$ cat src/rtl/snake_pkg.sv
// Shared encodings, board limits and LFSR constants for the snake game controller.
// SCORE_BCD_EN additionally provides the BCD increment helper.
package snake_pkg;

    typedef enum logic [1:0] {
        MSM_START = 2'b00,
        MSM_PLAY  = 2'b01,
        MSM_LOST  = 2'b10,
        MSM_WIN   = 2'b11
    } msm_e;

    typedef enum logic [1:0] {
        NAV_UP    = 2'b00,
        NAV_LEFT  = 2'b01,
        NAV_RIGHT = 2'b10,
        NAV_DOWN  = 2'b11
    } nav_e;

    localparam int unsigned BOARD_MAX_X = 159;
    localparam int unsigned BOARD_MAX_Y = 119;

    // x^15 + x^14 + 1 : feedback from the two top stages
    localparam int unsigned LFSR_W      = 15;
    localparam int unsigned LFSR_TAP_HI = 14;
    localparam int unsigned LFSR_TAP_LO = 13;

    localparam logic [7:0] TARGET_H_RST = 8'd40;
    localparam logic [6:0] TARGET_V_RST = 7'd30;

`ifdef SCORE_BCD_EN
    function automatic logic [11:0] bcd_inc(input logic [11:0] v);
        logic [11:0] r;
        r = v;
        if (r[3:0] == 4'd9) begin
            r[3:0] = '0;
            if (r[7:4] == 4'd9) begin
                r[7:4]  = '0;
                r[11:8] = r[11:8] + 4'd1;
            end else begin
                r[7:4] = r[7:4] + 4'd1;
            end
        end else begin
            r[3:0] = r[3:0] + 4'd1;
        end
        return r;
    endfunction
`endif

endpackage

$ cat src/rtl/snake_target_lfsr.sv
// Free-running target LFSR; on REQ it keeps drawing candidates until one lands
// inside the board and then loads it as the new target.
module snake_target_lfsr #(
    parameter int unsigned MAX_X     = snake_pkg::BOARD_MAX_X,
    parameter int unsigned MAX_Y     = snake_pkg::BOARD_MAX_Y,
    parameter logic [14:0] LFSR_SEED = 15'h4A5F
) (
    input  logic       CLK,
    input  logic       RESET,
    input  logic       REQ,
    output logic [7:0] TARGET_ADDR_H,
    output logic [6:0] TARGET_ADDR_V
);
    import snake_pkg::*;

    localparam logic [7:0] MAX_H = 8'(MAX_X);
    localparam logic [6:0] MAX_V = 7'(MAX_Y);

    logic [LFSR_W-1:0] lfsr_q, lfsr_d;
    logic              pending_q, pending_d;
    logic [7:0]        tgt_h_q, tgt_h_d;
    logic [6:0]        tgt_v_q, tgt_v_d;
    logic [7:0]        cand_h;
    logic [6:0]        cand_v;
    logic              cand_ok;

    always_comb begin
        cand_h  = lfsr_q[7:0];
        cand_v  = lfsr_q[14:8];
        cand_ok = (cand_h != '0) && (cand_h <= MAX_H) &&
                  (cand_v != '0) && (cand_v <= MAX_V);
        lfsr_d  = {lfsr_q[LFSR_W-2:0], lfsr_q[LFSR_TAP_HI] ^ lfsr_q[LFSR_TAP_LO]};
        // A request arriving on a load cycle keeps pending set for another draw
        pending_d = REQ | (pending_q & ~cand_ok);
        tgt_h_d   = tgt_h_q;
        tgt_v_d   = tgt_v_q;
        if (pending_q && cand_ok) begin
            tgt_h_d = cand_h;
            tgt_v_d = cand_v;
        end
    end

    always_ff @(posedge CLK) begin
        if (!RESET) begin
            lfsr_q    <= LFSR_SEED;
            pending_q <= 1'b0;
            tgt_h_q   <= TARGET_H_RST;
            tgt_v_q   <= TARGET_V_RST;
        end else begin
            lfsr_q    <= lfsr_d;
            pending_q <= pending_d;
            tgt_h_q   <= tgt_h_d;
            tgt_v_q   <= tgt_v_d;
        end
    end

    assign TARGET_ADDR_H = tgt_h_q;
    assign TARGET_ADDR_V = tgt_v_q;

endmodule

$ cat src/rtl/snake_game_sequencer.sv
// Snake game master controller: game FSM, button synchronizers, heading and score.
// Define SCORE_BCD_EN to add the SCORE_BCD[11:0] output.
module snake_game_sequencer #(
    parameter int unsigned WIN_SCORE = 28,
    parameter int unsigned MAX_X     = snake_pkg::BOARD_MAX_X,
    parameter int unsigned MAX_Y     = snake_pkg::BOARD_MAX_Y,
    parameter logic [14:0] LFSR_SEED = 15'h4A5F
) (
    input  logic        CLK,
    input  logic        RESET,
    input  logic        BTNU,
    input  logic        BTNL,
    input  logic        BTNR,
    input  logic        BTND,
    input  logic        BTNC,
    input  logic        TARGET_REACHED,
    input  logic        LOST,
    output logic [1:0]  MSM_STATE,
    output logic [1:0]  NAV_STATE,
    output logic        GAME_RESET,
    output logic [7:0]  TARGET_ADDR_H,
    output logic [6:0]  TARGET_ADDR_V,
    output logic [7:0]  SCORE
`ifdef SCORE_BCD_EN
    ,
    output logic [11:0] SCORE_BCD
`endif
);
    import snake_pkg::*;

    localparam logic [8:0] WIN_9 = 9'(WIN_SCORE);

    // Button vector bit order: {U, L, R, D, C}
    logic [4:0] btn_s1_q, btn_s2_q, btn_hist_q, btn_edge;
    msm_e       msm_q, msm_d;
    nav_e       nav_q, nav_d, nav_req;
    logic [1:0] nav_rev;
    logic       nav_req_vld;
    logic       game_reset_q, game_reset_d;
    logic [7:0] score_q, score_d;
    logic [8:0] score_inc;
    logic       score_clr, score_hit, target_req;
`ifdef SCORE_BCD_EN
    logic [11:0] bcd_q, bcd_d;
`endif

    assign btn_edge = btn_s2_q & ~btn_hist_q;

    always_comb begin
        msm_d      = msm_q;
        nav_d      = nav_q;
        score_clr  = 1'b0;
        score_hit  = 1'b0;
        target_req = 1'b0;
        score_inc  = {1'b0, score_q} + 9'd1;
        nav_rev    = ~nav_q;

        nav_req_vld = |btn_edge[4:1];
        if (btn_edge[4])      nav_req = NAV_UP;
        else if (btn_edge[2]) nav_req = NAV_RIGHT;
        else if (btn_edge[3]) nav_req = NAV_LEFT;
        else                  nav_req = NAV_DOWN;

        case (msm_q)
            MSM_START: begin
                nav_d = NAV_UP;
                if (btn_edge[0]) begin
                    msm_d      = MSM_PLAY;
                    score_clr  = 1'b1;
                    target_req = 1'b1;
                end
            end
            MSM_PLAY: begin
                if (TARGET_REACHED) begin
                    score_hit  = 1'b1;
                    target_req = 1'b1;
                end
                // LOST outranks WIN even when the winning hit lands the same cycle
                if (LOST)                                    msm_d = MSM_LOST;
                else if (TARGET_REACHED && score_inc == WIN_9) msm_d = MSM_WIN;
                if (nav_req_vld && nav_req != nav_rev)       nav_d = nav_req;
            end
            default: begin
                if (btn_edge[0]) begin
                    msm_d = MSM_START;
                    nav_d = NAV_UP;
                end
            end
        endcase

        score_d = score_q;
        if (score_clr)                      score_d = '0;
        else if (score_hit && !score_inc[8]) score_d = score_inc[7:0];
`ifdef SCORE_BCD_EN
        bcd_d = bcd_q;
        if (score_clr)                      bcd_d = '0;
        else if (score_hit && !score_inc[8]) bcd_d = bcd_inc(bcd_q);
`endif
        game_reset_d = (msm_d == MSM_START);
    end

    always_ff @(posedge CLK) begin
        if (!RESET) begin
            btn_s1_q     <= '0;
            btn_s2_q     <= '0;
            btn_hist_q   <= '0;
            msm_q        <= MSM_START;
            nav_q        <= NAV_UP;
            game_reset_q <= 1'b1;
            score_q      <= '0;
`ifdef SCORE_BCD_EN
            bcd_q        <= '0;
`endif
        end else begin
            btn_s1_q     <= {BTNU, BTNL, BTNR, BTND, BTNC};
            btn_s2_q     <= btn_s1_q;
            btn_hist_q   <= btn_s2_q;
            msm_q        <= msm_d;
            nav_q        <= nav_d;
            game_reset_q <= game_reset_d;
            score_q      <= score_d;
`ifdef SCORE_BCD_EN
            bcd_q        <= bcd_d;
`endif
        end
    end

    snake_target_lfsr #(
        .MAX_X     (MAX_X),
        .MAX_Y     (MAX_Y),
        .LFSR_SEED (LFSR_SEED)
    ) u_target (
        .CLK           (CLK),
        .RESET         (RESET),
        .REQ           (target_req),
        .TARGET_ADDR_H (TARGET_ADDR_H),
        .TARGET_ADDR_V (TARGET_ADDR_V)
    );

    assign MSM_STATE  = msm_q;
    assign NAV_STATE  = nav_q;
    assign GAME_RESET = game_reset_q;
    assign SCORE      = score_q;
`ifdef SCORE_BCD_EN
    assign SCORE_BCD  = bcd_q;
`endif

endmodule
$ cat config.mk
export PLATFORM = asap7
export DESIGN_NAME = snake_game_sequencer
export DESIGN_NICKNAME = d
export VERILOG_FILES = /design/src/rtl/snake_pkg.sv /design/src/rtl/snake_target_lfsr.sv /design/src/rtl/snake_game_sequencer.sv
export SDC_FILE = /design/constraint.sdc
export NUM_CORES = 1
export LEC_CHECK = 0
export BUFFER_PORTS_ARGS = -buffer_cell BUFx2_ASAP7_75t_R
export CAP_MARGIN = 40
export CORE_MARGIN = 1.5
export CORE_UTILIZATION = 61
export CORNER = WC
export CTS_CLUSTER_SIZE = 8
export DETAILED_ROUTE_END_ITERATION = 6
export GPL_TIMING_DRIVEN = 0
export PLACE_DENSITY = 0.95
export SYNTH_ARGS = -nofsm -noshare
export SYNTH_HDL_FRONTEND = slang
export SYNTH_SLANG_ARGS = --single-unit
$ cat constraint.sdc
# times in ps, capacitances in fF
create_clock -name CLK -period 1260 [get_ports CLK]
set_input_delay 0 -clock CLK [delete_from_list [all_inputs] [get_ports CLK]]
set_output_delay 0 -clock CLK [all_outputs]
set_load 2 [all_outputs]
=== Word level (Yosys, flattened, before mapping) ===
Index checks and enable logic that the tools add are counted.

* Bits in registers: 59
* Bits of input ports: 9
* Output and inout bits: 28
* Word-level logic and storage cells: 58

* Add/sub/neg operators: 1
* $lt $le $gt $ge: 2
* Equal/unequal tests: 4
* Mux-type cells: 16
* Bitwise logic cells: 8
* Reduce and logical (&&, ||, !) cells: 16

{| class="wikitable"
|+ Operators by type and width
! operator !! count
|-
| 2-bit 2-to-1 mux || 9
|-
| 8-bit by 1-bit adder with 9-bit output, second input constant || 1
|-
| 9-bit by 5-bit equality test with 1-bit output, second input constant || 1
|-
| 8-bit <= comparator, second input constant || 1
|-
| 2-bit case mux with 2 select lines || 2
|-
| 8-bit nonzero test || 1
|-
| 7-bit <= comparator, second input constant || 1
|-
| 1-bit logical AND || 7
|-
| 7-bit nonzero test || 1
|-
| 5-bit bitwise AND || 1
|-
| 5-bit NOT || 1
|-
| 2-bit logical NOT || 2
|-
| 1-bit 2-to-1 mux || 4
|-
| 4-bit OR reduction || 1
|-
| 3-bit nonzero test || 1
|-
| 2-bit by 1-bit equality test with 1-bit output, second input constant || 1
|-
| 2-bit inequality test || 1
|-
| 2-bit inequality test, second input constant || 1
|-
| 1-bit NOT || 2
|-
| 2-bit NOT || 1
|-
| 1-bit case mux with 2 select lines || 1
|-
| 2-bit AND reduction || 1
|-
| 2-bit OR reduction || 1
|-
| 1-bit bitwise AND || 1
|-
| 3 further kinds || 3
|}

=== Longest topological paths before layout ===
* Word-level depth: 9
* Depth in mapped cells: 7
* Gate-level depth less buffers: 6

=== Modules after synthesis ===
Synthesis repeated with hierarchy kept, for this count alone.

* Cell total of the unflattened synthesis: 267
* Area, all modules: 35.706 um^2

{| class="wikitable"
|+ Modules (own cells, without submodules)
! module !! instances !! cells an instance !! area each (um^2) !! seq. area each (um^2)
|-
| snake_target_lfsr || 1 || 137 || 18.473 || 9.040
|-
| snake_game_sequencer || 1 || 130 || 17.234 || 8.165
|}

=== Worst setup path before layout ===
No wires, ideal clock.

* Path kind: flip-flop to flip-flop
* Start point: register u_target.lfsr_q[13]
* End point: register u_target.tgt_h_q[4] (netlist: u_target.TARGET_ADDR_H[4])
* Library setup time: 26.9 ps
* Arrival: 397.5 ps
* Data required time: 1233.2 ps
* Slack: 835.6 ps
* Cell stages (with the launch flop): 8
* Buffers on the path: 2
* Period minus slack after synthesis: 424.4 ps
* Cell sequence: DFFHQNx1 AND4x1 AND4x1 OR4x2 NOR2x2 BUFx6f OA211x2 BUFx6f

* Word-level cells in the longest chain between the ends: 4
* Elaborated cells on any way between the ends: 5
* Classes of those cells: order compare: 1; reduce/logical: 4

{| class="wikitable"
|+ RTL lines
! element !! line !! text
|-
| start, declared || snake_target_lfsr.sv:19 || <nowiki>logic [LFSR_W-1:0] lfsr_q, lfsr_d;</nowiki>
|-
| start signal, assigned || snake_target_lfsr.sv:50 || <nowiki>lfsr_q <= lfsr_d;</nowiki>
|-
| parallel branches: the longest is 2 deep, another holds 7-bit <= comparator || -- ||
|-
| 1-bit logical AND * || snake_target_lfsr.sv:31 || <nowiki>(cand_v != '0) && (cand_v <= MAX_V);</nowiki>
|-
| 1-bit logical AND * || snake_target_lfsr.sv:37 || <nowiki>if (pending_q && cand_ok) begin</nowiki>
|-
| end signal, assigned || snake_target_lfsr.sv:52 || <nowiki>tgt_h_q <= tgt_h_d;</nowiki>
|-
| end, declared || snake_target_lfsr.sv:21 || <nowiki>logic [7:0] tgt_h_q, tgt_h_d;</nowiki>
|}

Mark *: on every way between the ends.
A chain may end at the register's enable or synchronous reset.

=== Final worst setup path ===
* Start point: register u_target.lfsr_q[13]
* End point: register u_target.tgt_h_q[6] (netlist: u_target.TARGET_ADDR_H[6])

The elaborated chain is that of the path after synthesis.

==> out/summary.txt <==
Outcome - complete, no violations
# Max-Cap Violations - 0
Crit path time final - 458 ps
Pre-CTS WS - 812 ps
Setup crit start kind - flop
Synth top area share - 49.5%
Pre-antenna DRT Iters - 4
Clk_skew - 7.85 ps
1st-iter DRT viols - 27
Top post-synthesis cells by area - DFFHQNx1 (49%), NAND2x1 (6.5%), AND2x2 (5.5%), INVx1 (5.4%), OA211x2 (4.4%)
Clk slew on worst S/H paths - 46 ps
Register area share after synthesis - 49.5%
IO buf count - 36
Max-slew headroom - 70.6%
CTS root buffer - BUFx2
Flop pwr share - 56.6%
CTS max path bufs - 2
Net Count, Synth - 263
Worst R2R Path Depth - 7
RSZ-0062 raised after global routing - no
WP data arrival - 532 ps
Slowest cell on the critical path - DFFHQNx1
Rows - 27
Period utilization - 36.4%
Int Power - 0.0614 mW
Worst skew pair latency - 92 ps
Cts repair resizes - 0
HP Class - input port to flop
Vias in the first global route - 2,191
Main flop type after synthesis - DFFHQNx1
IO Pins - 37
Routed vias - 2,260
Largest net degree at the start of global routing - 11
CP Max Fanout - 10
Core Area - 54.7 um^2
Worst slew pin tran - 94.0 ps
Max Fclk - 2180 MHz
Final Hold Viols - 0
PD cells - 1980 mW/mm^2
Yosys warns - 1
Slew Viols, Final - 0
Worst hold slack - 11.0 ps
Crit path buf inv count - 2
Library cells used by synthesis - 29
Number of buffers created by CTS - 9
Syn avg cell area - 0.137 um^2
Crit path largest cell delay - 113 ps
# placed instances - 344
Sw Pwr - 0.0206 mW
All-Layer GR Usage - 6.82%
First-pass GRT wire length - 955 um
Die width - 10.5 um
Die Span Y - 10.5 um
Hold Crit Start - BTNU
Leakage Power - 573 nW
Ys async rst share - 0%
Routed len/inst - 1.51 um
Die area - 111 um^2
Worst ir drop on vdd - 520 uV
FF+latch count, synth - 59
Cells after Synth - 254
# diodes - 0
Starting density of the core - 63.5%
Setup WS post-layout - 802 ps
Post-synth top cells - DFFHQNx1 (59), INVx1 (43), NAND2x1 (26), AND2x2 (22), OA211x2 (13)
Net switching fraction of the power - 25.0%
Fin nets - 330
Reg-to-reg critical path endpoint - u_target.TARGET_ADDR_H[6]$_SDFFE_PN0P_
CP delay by family, top - simple AND/OR/NAND/NOR gates
Largest area contributor in the netlist - DFFHQNx1
# DRC - 0
Routed wl M3 - 286 um
Setup violations, final - 0
Synth Cell Area - 34.8 um^2
Worst r2r src - u_target.lfsr_q[13]$_SDFF_PN0_
Hold path cells - 5
Crit. End Element - flop
Post-Layout Cell Count - 380
Routed M2 length - 216 um
Post-DP HPWL - 400 um
Share of cells above drive strength 1 - 44.8%
Vias/cell - 5.95
Clock power frac - 31.5%
Final Util - 76.2%
Routability cong. - 0.504
Min-Delay Endpoint - btn_s1_q[4]$_SDFF_PN0_
Most common cell in the netlist - DFFHQNx1
Clk sink count - 59
Combinational power share - 11.8%
DRT Wirelength - 572 um
Post-detailed-route count of antenna-violating nets - 0
Total congestion overflow - 0
Final setup TNS - 0 ps
CTS tree - built
Critical Path, Cell by Cell - AND4x1 -> AND4x1 -> OR4x2 -> NOR2x2 -> BUFx6f -> OA211x2 -> BUFx6f
Flop2flop setup slack - 802 ps
CP Data Required Time - 1333 ps
M4 Routed Length - 50 um
Layout area overhead - 20.0%
H-Tree Level Count - 3
Setup Crit Path Kind - flop to flop
[area by class of cell]
| cell class | count | area (um^2) |
|---|---|---|
| Buffer | 17 | 2.16 |
| Clock buffer | 15 | 1.22 |
| Clock inverter | 1 | 0.0729 |
| Fill cell | 253 | 13.0 |
| Inverter | 43 | 1.88 |
| Multi-Input combinational cell | 135 | 13.5 |
| Sequential cell | 59 | 17.2 |
| Tap cell | 54 | 1.57 |
| Timing Repair Buffer | 56 | 4.08 |
[worst register-to-register path, stage by stage, from the launching register on]
cell      delay [ps]
DFFHQNx1         113
AND4x1            43
AND4x1            26
OR4x2             86
NOR2x2            55
BUFx6f            50
OA211x2           42
BUFx6f            23
[repair_timing]
action,CTS,global route
hold buffers,19,1
hold endpoints to repair,14,1
setup buffers,0,0
[how the worst max path moves through the flow]
| stage | to | slack (ps) | depth (start not counted) | start |
|---|---|---|---|---|
| floorplan | u_target.TARGET_ADDR_H[4]$_SDFFE_PN0P_ | 836 | 7 | u_target.lfsr_q[13]$_SDFF_PN0_ |
| global placement | u_target.TARGET_ADDR_V[5]$_SDFFE_PN0P_ | 816 | 7 | u_target.lfsr_q[13]$_SDFF_PN0_ |
| CTS | u_target.TARGET_ADDR_H[6]$_SDFFE_PN0P_ | 806 | 7 | u_target.lfsr_q[13]$_SDFF_PN0_ |
| detailed placement | u_target.TARGET_ADDR_V[5]$_SDFFE_PN0P_ | 812 | 7 | u_target.lfsr_q[13]$_SDFF_PN0_ |
| finish | u_target.TARGET_ADDR_H[6]$_SDFFE_PN0P_ | 802 | 7 | u_target.lfsr_q[13]$_SDFF_PN0_ |
| global route | u_target.TARGET_ADDR_H[6]$_SDFFE_PN0P_ | 790 | 7 | u_target.lfsr_q[13]$_SDFF_PN0_ |
[routing by layer]
metal / share of wire (%) / vias to the layer above / track usage, %
M3: 50 / 114 / 13.5
M5: 3.3 / 0 / 2.93
M7: 0 / - / 0
M2: 38 / 1184 / 13.9
M6: 0 / 0 / 0
M4: 8.7 / 29 / 2.98
M1: - / 933 / -
[metrics by stage]
stage	total power, mW	area [um^2]
final	0.0826	41.7
after global routing	0.0848	41.7
after CTS	0.0826	41.6
after detailed placement	0.0575	39.0
after global placement	0.0573	39.0
after floorplan	0.0555	34.8
[cells by family (layout without fill, tap and decap cells)]
logic type             Yosys count  count (layout)  share of synthesized area [%]
XOR/XNOR                         7               7                           3.27
AND/OR/NAND/NOR                 93              93                           24.5
flip-flops                      59              59                           49.5
buffers and inverters           60             132                           11.6
AO/OA/AOI/OAI                   35              35                           11.2
[cell usage in the layout, fill, tap and decap left out, types with 2 or more instances in the layout]
master,count
XNOR2x2,6
NOR2x1,11
AND5x1,2
OR2x2,6
INVx1,43
DFFHQNx1,59
AO22x1,3
BUFx6f,10
BUFx4f,3
AND2x2,22
AND3x1,8
AOI21x1,2
AND4x1,4
BUFx2,74
OR4x1,5
AO21x2,5
NAND2x1,26
OR3x1,5
OA21x2,2
OA211x2,13
AO21x1,7
[power groups by stage]
stage          logic, mW  registers (mW)  clock network (mW)
2_1_floorplan    0.00713          0.0484                   0
4_1_cts          0.00975          0.0468              0.0260
6_report         0.00978          0.0468              0.0261
5_1_grt           0.0103          0.0469              0.0277
3_5_place_dp     0.00892          0.0486                   0
3_3_place_gp     0.00882          0.0485                   0
[registers in the layout, indices dropped and copies added (netlist names)]
signal and cells:
u_target.lfsr_q 15, NAV_STATE 2, u_target.TARGET_ADDR_V 7, btn_hist_q 5, u_target.pending_q 1, u_target.TARGET_ADDR_H 8, btn_s1_q 5, GAME_RESET 1
SCORE 8, btn_s2_q 5, MSM_STATE 2
Note: power is estimated with default switching activity, not from simulation.
